<file path="src/rtl/a3_pkg.sv">
// Shared regbank constants and the write-port bundle type.
package a3_pkg;

  localparam int REG_SEL_W  = 6;
  localparam int REG_DATA_W = 64;

  typedef struct packed {
    logic                  we;
    logic [REG_SEL_W-1:0]  sel;
    logic [REG_DATA_W-1:0] val;
  } regbank_wr_t;

endpackage

</file>
<file path="src/rtl/regbank_wr_arb_rr_pick.sv">
// Combinational round-robin picker: first set req bit at or after ptr, wrapping.
module rr_pick #(
  parameter int NREQ  = 3,
  parameter int PTR_W = $clog2(NREQ)
) (
  input  logic [NREQ-1:0]  req,
  input  logic [PTR_W-1:0] ptr,
  output logic [NREQ-1:0]  gnt,
  output logic [PTR_W-1:0] idx,
  output logic             any
);

  int best_d;
  int best_i;
  int d;

  // Rank each requester by its distance from ptr; works for non-power-of-two NREQ.
  always_comb begin
    best_d = NREQ;
    best_i = 0;
    d      = 0;
    for (int i = 0; i < NREQ; i++) begin
      d = (i >= int'(ptr)) ? i - int'(ptr) : i + NREQ - int'(ptr);
      if (req[i] && d < best_d) begin
        best_d = d;
        best_i = i;
      end
    end
    any = (best_d < NREQ);
    gnt = '0;
    for (int i = 0; i < NREQ; i++)
      gnt[i] = any && (i == best_i);
    idx = PTR_W'(best_i);
  end

endmodule

</file>
<file path="src/rtl/regbank_wr_arb.sv">
// Round-robin arbiter for the single regbank write port, registered output stage
// plus a saturating contention counter.
module regbank_wr_arb
  import a3_pkg::*;
#(
  parameter int NREQ   = 3,
  parameter int SEL_W  = REG_SEL_W,
  parameter int DATA_W = REG_DATA_W,
  parameter int CNT_W  = 16
) (
  input  logic                     clk,
  input  logic                     reset,
  input  logic                     stall,
  input  logic [NREQ-1:0]          req_valid,
  input  logic [NREQ*SEL_W-1:0]    req_sel,
  input  logic [NREQ*DATA_W-1:0]   req_val,
  output logic [NREQ-1:0]          req_ready,
  output logic                     regbank_we,
  output logic [SEL_W-1:0]         regbank_sel,
  output logic [DATA_W-1:0]        regbank_val,
  output logic [CNT_W-1:0]         conflict_cnt
);

  localparam int PTR_W = $clog2(NREQ);

  logic [PTR_W-1:0]  rr_ptr;
  logic [PTR_W-1:0]  pick_idx;
  logic [NREQ-1:0]   pick_gnt;
  logic              pick_any;
  logic [NREQ-1:0]   req_elig;
  logic [SEL_W-1:0]  sel_mux;
  logic [DATA_W-1:0] val_mux;
  logic              conflict;

  assign req_elig = req_valid & {NREQ{~stall}};

  rr_pick #(.NREQ(NREQ), .PTR_W(PTR_W)) u_pick (
    .req (req_elig),
    .ptr (rr_ptr),
    .gnt (pick_gnt),
    .idx (pick_idx),
    .any (pick_any)
  );

  // Grant is held off while reset is asserted so no requester sees a phantom accept.
  assign req_ready = reset ? pick_gnt : '0;
  assign conflict  = ($countones(req_valid) >= 2);

  always_comb begin
    sel_mux = '0;
    val_mux = '0;
    for (int i = 0; i < NREQ; i++) begin
      if (pick_gnt[i]) begin
        sel_mux = req_sel[i*SEL_W +: SEL_W];
        val_mux = req_val[i*DATA_W +: DATA_W];
      end
    end
  end

  always_ff @(posedge clk or negedge reset) begin
    if (!reset) begin
      regbank_we   <= 1'b0;
      regbank_sel  <= '0;
      regbank_val  <= '0;
      rr_ptr       <= '0;
      conflict_cnt <= '0;
    end else begin
      regbank_we <= pick_any;
      if (pick_any) begin
        regbank_sel <= sel_mux;
        regbank_val <= val_mux;
        rr_ptr      <= (pick_idx == PTR_W'(NREQ-1)) ? '0 : pick_idx + PTR_W'(1);
      end
      if (conflict && !(&conflict_cnt))
        conflict_cnt <= conflict_cnt + CNT_W'(1);
    end
  end

endmodule

</file>
<file path="config.mk">
export PLATFORM = ihp-sg13g2
export DESIGN_NAME = regbank_wr_arb
export DESIGN_NICKNAME = d
export VERILOG_FILES = /design/src/rtl/a3_pkg.sv /design/src/rtl/regbank_wr_arb_rr_pick.sv /design/src/rtl/regbank_wr_arb.sv
export SDC_FILE = /design/constraint.sdc
export NUM_CORES = 1
export LEC_CHECK = 0
export BUFFER_PORTS_ARGS = -buffer_cell sg13g2_buf_4
export CORE_UTILIZATION = 50
export CTS_BUF_LIST = sg13g2_buf_8 sg13g2_buf_16
export DETAILED_ROUTE_END_ITERATION = 7
export PLACE_DENSITY = 0.95
export SLEW_MARGIN = 25
export SYNTH_ARGS = -nofsm -noshare
export SYNTH_HDL_FRONTEND = slang
export SYNTH_HIERARCHICAL = 1
export SYNTH_SLANG_ARGS = --single-unit
</file>
<file path="constraint.sdc">
create_clock -name clk -period 3.1 [get_ports clk]
set_clock_uncertainty 0.15 [all_clocks]
set_input_delay 0.62 -clock clk [delete_from_list [all_inputs] [get_ports clk]]
set_output_delay 0.62 -clock clk [all_outputs]
set_load 0.1 [all_outputs]
</file>
==> Word-level counts from Yosys, hierarchy flattened <==
Index checks and enable logic that the tools add are counted.
{ "classes": {"addsub": 10, "order_cmp": 8, "eq_ne": 3, "muxes": 16, "bitwise": 2, "n_reduce_logical": 10} }
{ "ops": {"columns": ["op", "n"], "rows": [
  ["two-way mux 32 bit", 6],
  ["two-way mux 64 bit", 3],
  ["< comparator 32 x 3 -> 1 bit, second input constant", 2],
  ["< comparator 32 bit", 2],
  ["zero test 32 bit", 1],
  ["two-way mux 6 bit", 3],
  ["adder 16 x 1 -> 16 bit, second input constant", 1],
  ["AND reduction 16 bit", 1],
  ["subtractor 3 x 2 -> 4 bit, first input constant", 2],
  ["logical AND 1 bit", 7],
  ["subtractor 1 x 2 -> 3 bit, first input constant", 2],
  ["subtractor 2 x 2 -> 3 bit, first input constant", 2],
  [">= comparator 1 x 2 -> 1 bit, first input constant", 2],
  ["two-way mux 2 bit", 2],
  ["adder 2 x 1 -> 3 bit", 1],
  ["bitwise AND 3 bit", 1],
  [">= comparator 3 x 2 -> 1 bit, second input constant", 1],
  ["two-way mux 3 bit", 1],
  ["adder 1 x 1 -> 2 bit", 1],
  ["adder 2 x 1 -> 2 bit, second input constant", 1],
  ["== test 1 x 2 -> 1 bit, first input constant", 1],
  ["== test 2 bit, first input constant", 1],
  ["== test 2 bit, second input constant", 1],
  [">= comparator 2 bit, first input constant", 1],
  ["other kinds (3)", 3]
]} }
{ "totals": {"register_bits": 89, "out_inout_bits": 90, "word_cells": 54} }

==> Depth between registers and ports, before layout <==
Gate-level depths: netlist of the first run.
{ "logic_depth": {"ltp_word": 16, "ltp_mapped": 11, "ltp_nobuf": 8} }

==> Cells and area by module <==
Netlist of the first run, hierarchy kept.
{ "by_module_without_submodules": {"columns": ["mod", "instances", "cells_per_inst", "area_per_inst_um2", "seq_area_each_um2"], "rows": [
  ["regbank_wr_arb", 1, 485, 8633.8, 4360.0],
  ["rr_pick", 1, 16, 137.9, 0.0]
]} }

==> Worst setup path before layout of the first run <==
No wires, ideal clock.
{ "synth_path": {"path_type": "input to output", "start": "input port req_valid[0]", "end": "output port req_ready[2]", "t_arrival_ns": 1.720, "setup_slack_ns": 0.610, "path_stages": 8, "path_buffers": 3, "path_cell_list": "nor2b_1 > inv_1 > o21ai_1 > a21oi_1 > buf_1 > buf_1 > buf_1 > and2_1"} }
{ "synth_via": {"elab_chain_cells": 12, "elab_cells_between_ends": 15, "cone_classes": "3 x order compare; 1 x eq/ne; 6 x mux; 1 x bitwise; 4 x reduce/logical"} }
{ "synth_lines": {"columns": ["item", "line_no", "text"], "rows": [
  ["start, declared", "regbank_wr_arb.sv:14", "input logic [NREQ-1:0] req_valid,"],
  ["bitwise AND 3 bit *", "regbank_wr_arb.sv:35", "assign req_elig = req_valid & {NREQ{~stall}};"],
  ["logical AND 1 bit *", "regbank_wr_arb_rr_pick.sv:24", "if (req[i] && d < best_d) begin"],
  ["two-way mux 32 bit *", "regbank_wr_arb_rr_pick.sv:24", null],
  ["< comparator 32 bit", "regbank_wr_arb_rr_pick.sv:24", null],
  ["logical AND 1 bit", "regbank_wr_arb_rr_pick.sv:24", null],
  ["two-way mux 32 bit", "regbank_wr_arb_rr_pick.sv:24", null],
  ["< comparator 32 bit", "regbank_wr_arb_rr_pick.sv:24", null],
  ["logical AND 1 bit", "regbank_wr_arb_rr_pick.sv:24", null],
  ["two-way mux 32 bit or two-way mux 2 bit (tied branches)", "regbank_wr_arb_rr_pick.sv:24", null],
  ["< comparator 32 x 3 -> 1 bit or == test 2 bit (tied branches)", "regbank_wr_arb_rr_pick.sv:29, regbank_wr_arb_rr_pick.sv:32", null],
  ["logical AND 1 bit *", "regbank_wr_arb_rr_pick.sv:32", "gnt[i] = any && (i == best_i);"],
  ["via pick_gnt[2]", "regbank_wr_arb.sv:28", "logic [NREQ-1:0] pick_gnt;"],
  ["two-way mux 3 bit *", "regbank_wr_arb.sv:46", "assign req_ready = reset ? pick_gnt : '0;"],
  ["end, declared", "regbank_wr_arb.sv:17", "output logic [NREQ-1:0] req_ready,"]
]} }
Mark *: on every way through the listed nets, which the timed path passes. The rest lies on a longest branch.

==> Worst setup path after layout of the first run <==
{ "layout_path": {"start": "input port req_valid[2]", "end": "output port req_ready[1]"} }
{ "layout_via": {"elab_chain_cells": 6, "elab_cells_between_ends": 8, "cone_classes": "1 x order compare; 1 x eq/ne; 3 x mux; 1 x bitwise; 2 x reduce/logical"} }
{ "layout_lines": {"columns": ["item", "line_no", "text"], "rows": [
  ["bitwise AND 3 bit *", "regbank_wr_arb.sv:35", null],
  ["via req_elig[2]", "regbank_wr_arb.sv:30", "logic [NREQ-1:0] req_elig;"],
  ["logical AND 1 bit *", "regbank_wr_arb_rr_pick.sv:24", null],
  ["two-way mux 32 bit or two-way mux 2 bit (tied branches)", "regbank_wr_arb_rr_pick.sv:24", null],
  ["< comparator 32 x 3 -> 1 bit or == test 1 x 2 -> 1 bit (tied branches)", "regbank_wr_arb_rr_pick.sv:29, regbank_wr_arb_rr_pick.sv:32", null],
  ["logical AND 1 bit *", "regbank_wr_arb_rr_pick.sv:32", null],
  ["via pick_gnt[1]", "regbank_wr_arb.sv:28", null],
  ["two-way mux 3 bit *", "regbank_wr_arb.sv:46", null]
]} }
Marked as above.

==> results of run 1 <==
==> through the flow <==
step	cell area [sq um]	power (mW)
global route	14220	4.610
floorplan	8774	2.805
CTS	14220	4.493
detailed placement	13430	3.334
finish	14220	4.488
global placement	13430	3.298
==> worst register-to-register path: cells and delay by family, from the launching register on <==
family                 cells  stage delay [ns]
buffers and inverters      4             0.77
muxes                      1             0.13
and+or+nand+nor            2             0.26
DFF                        1             0.24
AOI/OAI and AO/OA          3             0.39
==> layout by cell type, fill, tap and decap left out, drive strengths merged <==
cell,count
buf,400
dfrbpq,89
nand2,75
o21ai,74
mux2,73
a22oi,72
inv,14
a21oi,14
nor2b,8
and2,6
nor2,6
nand2b,5
nand4,5
nand3,5
xor2,4
nor3,3
nor4,2
and3,2
xnor2,2
and4,2
or2,2
a221oi,1
==> logic make-up after synthesis <==
group                  after synthesis  synth area share
AO/OA/AOI/OAI                      161            0.1823
buffers and inverters               51           0.04406
flip-flops                          89            0.4971
multiplexers                        73            0.1510
AND/OR/NAND/NOR                    121            0.1156
XOR/XNOR                             6          0.009929
==> layer usage <==
metal / vias to the layer above / GRT usage
Metal5: - / 0
Metal4: 8 / 0.006502
Metal3: 324 / 0.2080
Metal2: 2620 / 0.3852
Metal1: 2614 / -
==> cell type report <==
type,count,area (sq um),area share
timing repair buffer,383,5002,0.3519
clock inverter,7,38.10,0.002680
multi-input combinational,361,4028,0.2833
sequential,89,4360,0.3067
inverter,7,38.10,0.002680
clock buffer,17,749.3,0.05271
==> registers in the layout (all words and copies together), names as in the netlist <==
register,cells
regbank_val,64
conflict_cnt,16
regbank_sel,6
rr_ptr,2
regbank_we,1
==> path summary, 6_finish.rpt <==
kind	startpoint	to	slack [ns]
worst min register to register	conflict_cnt[15]$_DFFE_PN0P_	conflict_cnt[15]$_DFFE_PN0P_	0.16
min in group asynchronous	reset	regbank_we$_DFF_PN0_	0.40
worst min-delay path	conflict_cnt[15]$_DFFE_PN0P_	conflict_cnt[15]$_DFFE_PN0P_	0.16
worst max-delay path	req_valid[2]	req_ready[1]	0.80
worst max register to register	rr_ptr[0]$_DFFE_PN0P_	regbank_val[47]$_DFFE_PN0P_	1.07
max in group asynchronous	reset	regbank_sel[0]$_DFFE_PN0P_	1.51
==> synthesized netlist by cell type, types with 4 or more instances <==
cell type | instances | share of area
a21oi_1 | 13 | 0.013
a22oi_1 | 72 | 0.089
and2_1 | 6 | 0.0062
buf_1 | 36 | 0.030
buf_2 | 7 | 0.0072
dfrbpq_1 | 89 | 0.50
inv_1 | 7 | 0.0043
mux2_1 | 73 | 0.15
nand2_1 | 75 | 0.062
nand2b_1 | 5 | 0.0052
nand3_1 | 5 | 0.0052
nand4_1 | 5 | 0.0062
nor2_1 | 6 | 0.0050
nor2b_1 | 7 | 0.0072
o21ai_1 | 74 | 0.077
xor2_1 | 4 | 0.0066
==> power by group <==
part	internal, mW	switching [mW]	total (mW)
combinational	0.482	0.952	1.43
sequential	1.81	0.104	1.91
clock	0.778	0.366	1.14
==> metrics, run 1 <==
status complete, but fails checks; failing checks fanout limit; Num CTS Buffers 17; post-synthesis average cell area 17.51 sq um; Metal3 wire length 12770 um; crit path max-delay cell type buf_1; Crit path top cell by count nor2b_1; Post-Syn Area 0.008774 sq mm; Filler cells between 500 and 600; crit path launch type primary input; Placed Cells between 800 and 900; die height 167.5 um; Total GRT Usage 0.1445; Largest stage delay, worst path 0.17 ns; Detail Route Antenna Nets 0; Core Box Area 0.01696 sq mm; vias in the first global route approximately 5400; row count 34; Worst EP required between 2 and 2.5 ns; Post CTS Setup Buffer Count 0; pins over their fanout limit 1; kind of critical path primary input to output pin; Mapped Nets 717; GP Congestion 0.6055; Seq/Total Area, Yosys 0.4971; starting DRC count in detailed routing 431; final WL 30410 um; Root Driver buf_8; Final setup viols 0; Worst path depth 8; Max clock buf depth 2; first-pass GRT wire length approximately 45000 um; PostCTS Resize Cnt 0; FMAX 435.4 MHz; fin worst setup slack approximately 0.8 ns; Static Leak 337.2 nW; Worst Path Arrival 1.53 ns; CP endpoint kind output pin; Worst Path Max Fanout 8; worst-case reg-to-reg path depth 10; number of max-cap violations 0; initial antenna violation count 0; Max VDD drop 4.899 mV; area grow syn2layout 62.01%; minimum clock period 2.297 ns; antenna cells 0; Final Hold Viols 0; via/cell ratio 6.442; Metal4 WL 1881 um; Gate Count Post-Synth 501; Tcrit/Tclk final 0.7409; Synth warnings 4; hpwl dp 24280 um; well tap count 0; Rel. slew slack 0.8921; Die X roughly 170 um; final slew viol count 0; non-filler cells, final around 860; I/O pin count 306; Worst path top cell family by delay buffers and inverters; ys flop type dfrbpq_1; Hold Slack between 0.15 and 0.2 ns; Clock Latency Late Sink ~0.29 ns; RSZ-0062 raised after global routing no; Final #Nets 1075; Metal2 Wirelength 15680 um; fin util 0.8380; worst slew pin tran 0.2705 ns; H-Tree Depth 4; worst-path cell chain buf_4 > nor2b_1 > nor2b_1 > o21ai_1 > nor2b_1 > buf_1 > and2_1 > buf_4; PwrDens 315.7 mW/mm^2; CTS tree built; clock slew at reported path FFs ~0.03 ns; drt first pass iters 5; # hold bufs at CTS 0; # DRC 0; largest net degree at the start of global routing 17; WHS Path Cells 1; WL/cell 35.19 um; highest routed layer Metal5; Buf/Inv on CP 3; total number of vias 5566; Die ar. 0.02805 sq mm; global route total overflow 0; initial core utilization 0.5172; port buffer count slightly above 300; setup TNS 0 ns; flops & latches, synth 89; Hold Crit Class flip-flop to flip-flop; pre-CTS setup slack approximately 0.65 ns; Cell variety after synth 27; fraction of layout cells with a size suffix above 1 0.3843; clock sinks 89
Note: power is estimated with default switching activity, not from simulation.
==> run 2, diff against run 1 <==
CORE_UTILIZATION = 46   (was 50)
PLACE_DENSITY = 0.89   (was 0.95)
clock period = 2.2 ns   (was 3.1 ns; I/O delays follow)
==> run 2 against run 1 <==
Effect of this change:
- the flow still finishes with violations (fanout limit)
- cell count is 0.46% higher
- wire length down 9.4%
- global-route usage down 2.3 points
- die area increased by 6.8%
- via count fell by 5.6%
- core utilization is 7.6 points lower
- flip-flop and latch count did not move
- design area increased by 0.47%
- non-clock buffer count increased by 4
- count of clock-buffer cells in the layout stayed put
- sequential share of layout area down 0.14 points
- largest power group unchanged
==> metrics, run 2 (same netlist as run 1, synthesis figures left out) <==
crit path launch type primary input; Reg power frac 0.427 (+0.002); Die ar. 0.02997 sq mm (+6.8%); PwrDens 439.9 mW/mm^2 (+39%); initial antenna violation count 0 (unchanged); I/O pin count 306 (unchanged); Hold Crit Class flip-flop to flip-flop; CTS tree built; commonest cells after routing, fill and taps aside buf_4 (307), dfrbpq_1 (89), nand2_1 (75), o21ai_1 (74), mux2_1 (73); global route total overflow 0 (unchanged); Core Box Area 0.01875 sq mm (+11%); Rel. slew slack 0.9019 (+0.009779); RSZ-0062 raised after global routing no; largest net degree at the start of global routing 17 (unchanged); Clk pwr share 0.255 (about the same); Clock Latency Late Sink 0.30 ns (about the same); GP Congestion 0.6272 (+3.6%); Register Area 0.004360 sq mm (unchanged); drt first pass iters 5 (unchanged); pins over their fanout limit 1 (unchanged); Post CTS Setup Buffer Count 0 (unchanged); Final #Nets 1079 (+0.37%); biggest regs regbank_val x64, conflict_cnt x16, regbank_sel x6; failing checks fanout limit; combinational share of power 0.318 (-0.002); via/cell ratio 6.051 (-6.1%); Worst EP required 2.22 ns (-0.11 ns); Static Leak 435.2 nW (+29%); Final setup viols 0 (unchanged); antenna cells 0 (unchanged); kind of critical path primary input to flip-flop; status complete, but fails checks; Multi-input gate area 0.004028 sq mm (unchanged); vias in the first global route 5417 (-0.13%); CP endpoint kind flip-flop; area grow syn2layout 62.78%; Total GRT Usage 0.1212 (-0.02326); Tcrit/Tclk final 0.9161; clock slew at reported path FFs 0.03 ns (about the same); PostCTS Resize Cnt 0 (unchanged); Num CTS Buffers 17 (unchanged); final WL 27540 um (-9.4%); pre-CTS setup slack 0.03779 ns (-0.6099 ns); row count 36 (+5.9%); Worst Path Max Fanout 8 (unchanged); minimum clock period ~2.0 ns; well tap count 0 (unchanged); first-pass GRT wire length 41260 um (-7.6%); worst slew pin tran 0.2460 ns (-0.02452 ns); Max VDD drop 9.276 mV (+89%); Largest register FFs 64 (unchanged); most common cell after layout, fill and taps aside buf_4; Detail Route Antenna Nets 0 (unchanged); hpwl dp 22930 um (-5.5%); H-Tree Depth 4 (unchanged); Switch Pwr 1.957 mW (+38%); fin worst setup slack 0.1846 ns (-0.6186 ns); number of max-cap violations 0 (unchanged); FMAX 496.2 MHz; total number of vias 5252 (-5.6%); initial core utilization 0.4681 (-0.04916); P_int 4.326 mW (+41%); Final Hold Viols 0 (unchanged); final slew viol count 0 (unchanged); clock sinks 89 (unchanged); Worst Path Arrival 2.04 ns (+0.51 ns); Largest Register regbank_val; fraction of layout cells with a size suffix above 1 0.3906 (+0.006294); Root Driver buf_8; die height 173.1 um (+3.4%); starting DRC count in detailed routing 377 (-13%); WL/cell 31.73 um (-9.8%); Max clock buf depth 2 (unchanged); Die X 173.1 um (+3.4%); # hold bufs at CTS 0 (unchanged); # DRC 0 (unchanged); port buffer count 305 (unchanged); setup TNS 0 ns (unchanged); switching share of power 0.3115 (-0.005338); Filler cells 732 (+31%)
run 2: cell count changes in the layout (fill, tap and decap cells not counted):
cell / before / now
buf_8: 1 / 2
buf_1: 73 / 70
buf_2: 5 / 9
buf_4: 305 / 307
run 2: path summary, 6_finish.rpt:
check	from	endpoint	slack [ns]	depth (start not counted)
worst max-delay path	req_valid[2]	regbank_val[41]$_DFFE_PN0P_	0.18	12
worst min-delay path	conflict_cnt[6]$_DFFE_PN0P_	conflict_cnt[6]$_DFFE_PN0P_	0.15	2
max in group asynchronous	reset	regbank_val[38]$_DFFE_PN0P_	0.93	5
worst min register to register	conflict_cnt[6]$_DFFE_PN0P_	conflict_cnt[6]$_DFFE_PN0P_	0.15	2
min in group asynchronous	reset	regbank_val[17]$_DFFE_PN0P_	0.21	1
worst max register to register	rr_ptr[0]$_DFFE_PN0P_	regbank_val[41]$_DFFE_PN0P_	0.27	10
run 2: worst max-delay path, cell delays in order:
cell     delay, ns
buf_4         0.07
nor2b_1       0.08
nor2b_1       0.09
o21ai_1       0.11
nor2b_1       0.17
buf_2         0.18
buf_1         0.14
buf_1         0.17
buf_1         0.20
a22oi_1       0.11
o21ai_1       0.14
mux2_1        0.14
run 2: layout make-up:
type / instances / area share
Inverter: 7 / 0.002668
Clock buffer: 17 / 0.05246
Multi-Input combinational cell: 361 / 0.2820
Sequential cell: 89 / 0.3053
Timing Repair Buffer: 387 / 0.3549
Clock inverter: 7 / 0.002668
run 2: power groups by stage:
stage	Combinational, mW	Clock [mW]	Sequential [mW]
after CTS	2.00	1.62	2.68
after floorplan	0.383	0	3.57
after global placement	1.96	0	2.69
final	2.00	1.60	2.68
after global routing	2.07	1.69	2.71
after detailed placement	1.99	0	2.70
run 2: per-layer routing:
layer   wire [um]  up-vias  track usage  part of all wire
Metal5          0        -            0                 0
Metal4        795        0    0.0005993             0.029
Metal3      11720      144       0.1809              0.43
Metal2      15020     2487       0.3196              0.55
Metal1          -     2621            -                 -
run 2: stage by stage:
| stage | cell area (sq um) | hold WS, ns | power [mW] | utilization | instances |
|---|---|---|---|---|---|
| 4_1_cts | 14280 | 0.1527 | 6.304 | 0.7619 | 868 |
| 3_5_place_dp | 13500 | 0.1440 | 4.686 | 0.7199 | 844 |
| 2_1_floorplan | 8774 | 0.1784 | 3.952 | - | 501 |
| 5_1_grt | 14280 | 0.1704 | 6.468 | 0.7619 | 868 |
| 3_3_place_gp | 13500 | 0.1421 | 4.645 | 0.7199 | 844 |
| 6_report | 14280 | 0.1514 | 6.283 | 0.7619 | 868 |
==> run 3, diff against run 2 <==
--- a/config.mk
+++ b/config.mk
@@ -8,6 +8,8 @@
 export BUFFER_PORTS_ARGS = -buffer_cell sg13g2_buf_4
-export CORE_UTILIZATION = 46
+export CELL_PAD_IN_SITES_DETAIL_PLACEMENT = 1
+export CELL_PAD_IN_SITES_GLOBAL_PLACEMENT = 1
+export CORE_UTILIZATION = 35
 export CTS_BUF_LIST = sg13g2_buf_8 sg13g2_buf_16
 export DETAILED_ROUTE_END_ITERATION = 7
-export PLACE_DENSITY = 0.89
+export PLACE_DENSITY = 0.9
 export SLEW_MARGIN = 25
--- a/constraint.sdc
+++ b/constraint.sdc
@@ -4,2 +4,2 @@
 set_output_delay 0.44 -clock clk [all_outputs]
-set_load 0.1 [all_outputs]
+set_load 0.005 [all_outputs]
==> run 3 against run 2 <==
Effect of this change:
- the run still ends with fanout limit unresolved
- worst hold slack better by 0.017 ns
- design area is 1.2% higher
- register-to-register slack gained 0.15 ns
- cell count grew 0.12%
- via count decreased by 1.0%
- highest routed layer unchanged
- worst setup slack better by 0.13 ns
- global-route usage shrank 1.5 points
- combinational power shrank 44%
- sequential share of layout area is 0.35 points lower
- core utilization decreased by 17 points
- sequential power hardly changed
==> metrics, run 3 (same netlist as run 1, synthesis figures left out) <==
kind of critical path primary input to output pin; Largest Register regbank_val; Total GRT Usage 0.1058 (-0.01537); Core Box Area 0.02447 sq mm (+31%); pins over their fanout limit 1 (unchanged); drt first pass iters 5 (unchanged); hpwl dp 25880 um (+13%); initial core utilization 0.3585 (-0.1095); PostCTS Resize Cnt 0 (unchanged); total power 5.406 mW (-14%); row count 41 (+14%); Tcrit/Tclk final 0.8557 (-0.06044); GP Congestion 0.6143 (-2.1%); FMAX 531.2 MHz (+7.1%); Largest register FFs 64 (unchanged); Max clock buf depth 2 (unchanged); via/cell ratio 5.983 (-1.1%); first-pass GRT wire length 44170 um (+7.0%); reg2reg end regbank_val[27]$_DFFE_PN0P_; Hold Crit Class flip-flop to flip-flop; Num CTS Buffers 17 (unchanged); Die ar. 0.03738 sq mm (+25%); Worst Path Arrival 1.29 ns (-0.75 ns); clock sinks 89 (unchanged); pre-CTS setup slack 0.09183 ns (+0.05404 ns); clock slew at reported path FFs 0.03 ns (about the same); fraction of layout cells with a size suffix above 1 0.4166 (+0.02602); number of max-cap violations 0 (unchanged); Largest stage delay, worst path 0.26 ns (+0.06 ns); Post CTS Setup Buffer Count 0 (unchanged); Metal3 wire length 13510 um (+15%); biggest regs regbank_val x64, conflict_cnt x16, regbank_sel x6; reg2reg start rr_ptr[0]$_DFFE_PN0P_; failing checks fanout limit; Static Leak 673.0 nW (+55%); die height 193.3 um (+12%); # DRC 0 (unchanged); Max VDD drop 9.709 mV (+4.7%); Metal2 Wirelength 16460 um (+9.6%); worst slew pin tran 0.3264 ns (+0.08033 ns); highest routed layer Metal4; Worst EP required 1.61 ns (-0.61 ns); Detail Route Antenna Nets 0 (unchanged); most common cell after layout, fill and taps aside buf_4; minimum clock period 1.882 ns (-0.1330 ns); well tap count 0 (unchanged); setup TNS 0 ns (unchanged); Clock Latency Late Sink 0.30 ns (about the same); antenna cells 0 (unchanged); Root Driver buf_8; Rel. slew slack 0.8698 (-0.03204); final slew viol count 0 (unchanged); flop2flop setup slack 0.42 ns (+0.15 ns); PwrDens 374.2 mW/mm^2 (-15%); fin worst setup slack 0.3175 ns (+0.1330 ns); Worst setup endpoint req_ready[2]; initial antenna violation count 0 (unchanged); crit path max-delay cell type a21oi_1; Final #Nets 1080 (+0.093%); Final setup viols 0 (unchanged); starting DRC count in detailed routing 293 (-22%); total number of vias 5199 (-1.0%); WL/cell 34.96 um (+10%); I/O pin count 306 (unchanged); # hold bufs at CTS 0 (unchanged); global route total overflow 0 (unchanged); worst-path cell chain buf_4 > nor2b_1 > inv_1 > o21ai_1 > a21oi_1 > and2_1 > buf_4; vias in the first global route 5645 (+4.2%); H-Tree Depth 4 (unchanged); largest net degree at the start of global routing 17 (unchanged); crit path launch type primary input; Crit path top cell by count buf_4; fin util 0.5903 (-0.1716); port buffer count 305 (unchanged); Worst Path Max Fanout 4 (-4); Final Hold Viols 0 (unchanged); final WL 30380 um (+10%); commonest cells after routing, fill and taps aside buf_4 (315), dfrbpq_1 (89), nand2_1 (75), o21ai_1 (74), mux2_1 (73); area grow syn2layout 64.66%; worst setup path start req_valid[0]; status complete, but fails checks; Metal4 WL 416 um (-48%); CTS tree built; CP endpoint kind output pin; Die X 193.3 um (+12%); worst-case reg-to-reg path depth 9 (-1); RSZ-0062 raised after global routing no
==> run 3: changes by cell type in the layout (fill, tap and decap cells not counted), sizes merged <==
cell	delta
buf	+1
==> run 3: how the worst min path moves through the flow <==
stage	cells past startpoint	to	from
4_1_cts	1	conflict_cnt[15]$_DFFE_PN0P_	conflict_cnt[15]$_DFFE_PN0P_
2_1_floorplan	2	conflict_cnt[6]$_DFFE_PN0P_	conflict_cnt[6]$_DFFE_PN0P_
3_3_place_gp	1	conflict_cnt[15]$_DFFE_PN0P_	conflict_cnt[15]$_DFFE_PN0P_
5_1_grt	1	regbank_val[10]$_DFFE_PN0P_	reset
6_report	1	regbank_val[19]$_DFFE_PN0P_	regbank_val[19]$_DFFE_PN0P_
3_5_place_dp	1	conflict_cnt[15]$_DFFE_PN0P_	conflict_cnt[15]$_DFFE_PN0P_
==> run 3: power by group <==
| group | switching [mW] | total (mW) | internal [mW] |
|---|---|---|---|
| clock | 0.509 | 1.61 | 1.10 |
| sequential | 0.151 | 2.69 | 2.54 |
| combinational | 0.419 | 1.11 | 0.686 |
==> run 3: routing by layer <==
metal,vias to the layer above,GRT usage
Metal1,2624,-
Metal2,2501,0.2664
Metal3,74,0.1663
Metal4,0,0.0008324
Metal5,-,0
==> run 3: final cells by class <==
cell class / count / area [sq um]
Multi-Input combinational cell: 361 / 4028
Clock inverter: 7 / 38.10
Clock buffer: 17 / 749.3
Fill cell: 1594 / 10030
Sequential cell: 89 / 4360
Inverter: 7 / 38.10
Timing Repair Buffer: 388 / 5235
==> run 3: worst max-delay path: cells and delay by family <==
kind	cells	cell delay, ns
compound gates	2	0.35
buf+inv	3	0.26
simple gates	2	0.25
==> run 3: metrics by stage <==
stage,area (sq um),std cells,hold WS (ns)
2_1_floorplan,8774,501,0.1336
3_5_place_dp,13660,845,0.1598
4_1_cts,14450,869,0.1715
3_3_place_gp,13660,845,0.1561
5_1_grt,14450,869,0.1791
6_report,14450,869,0.1682
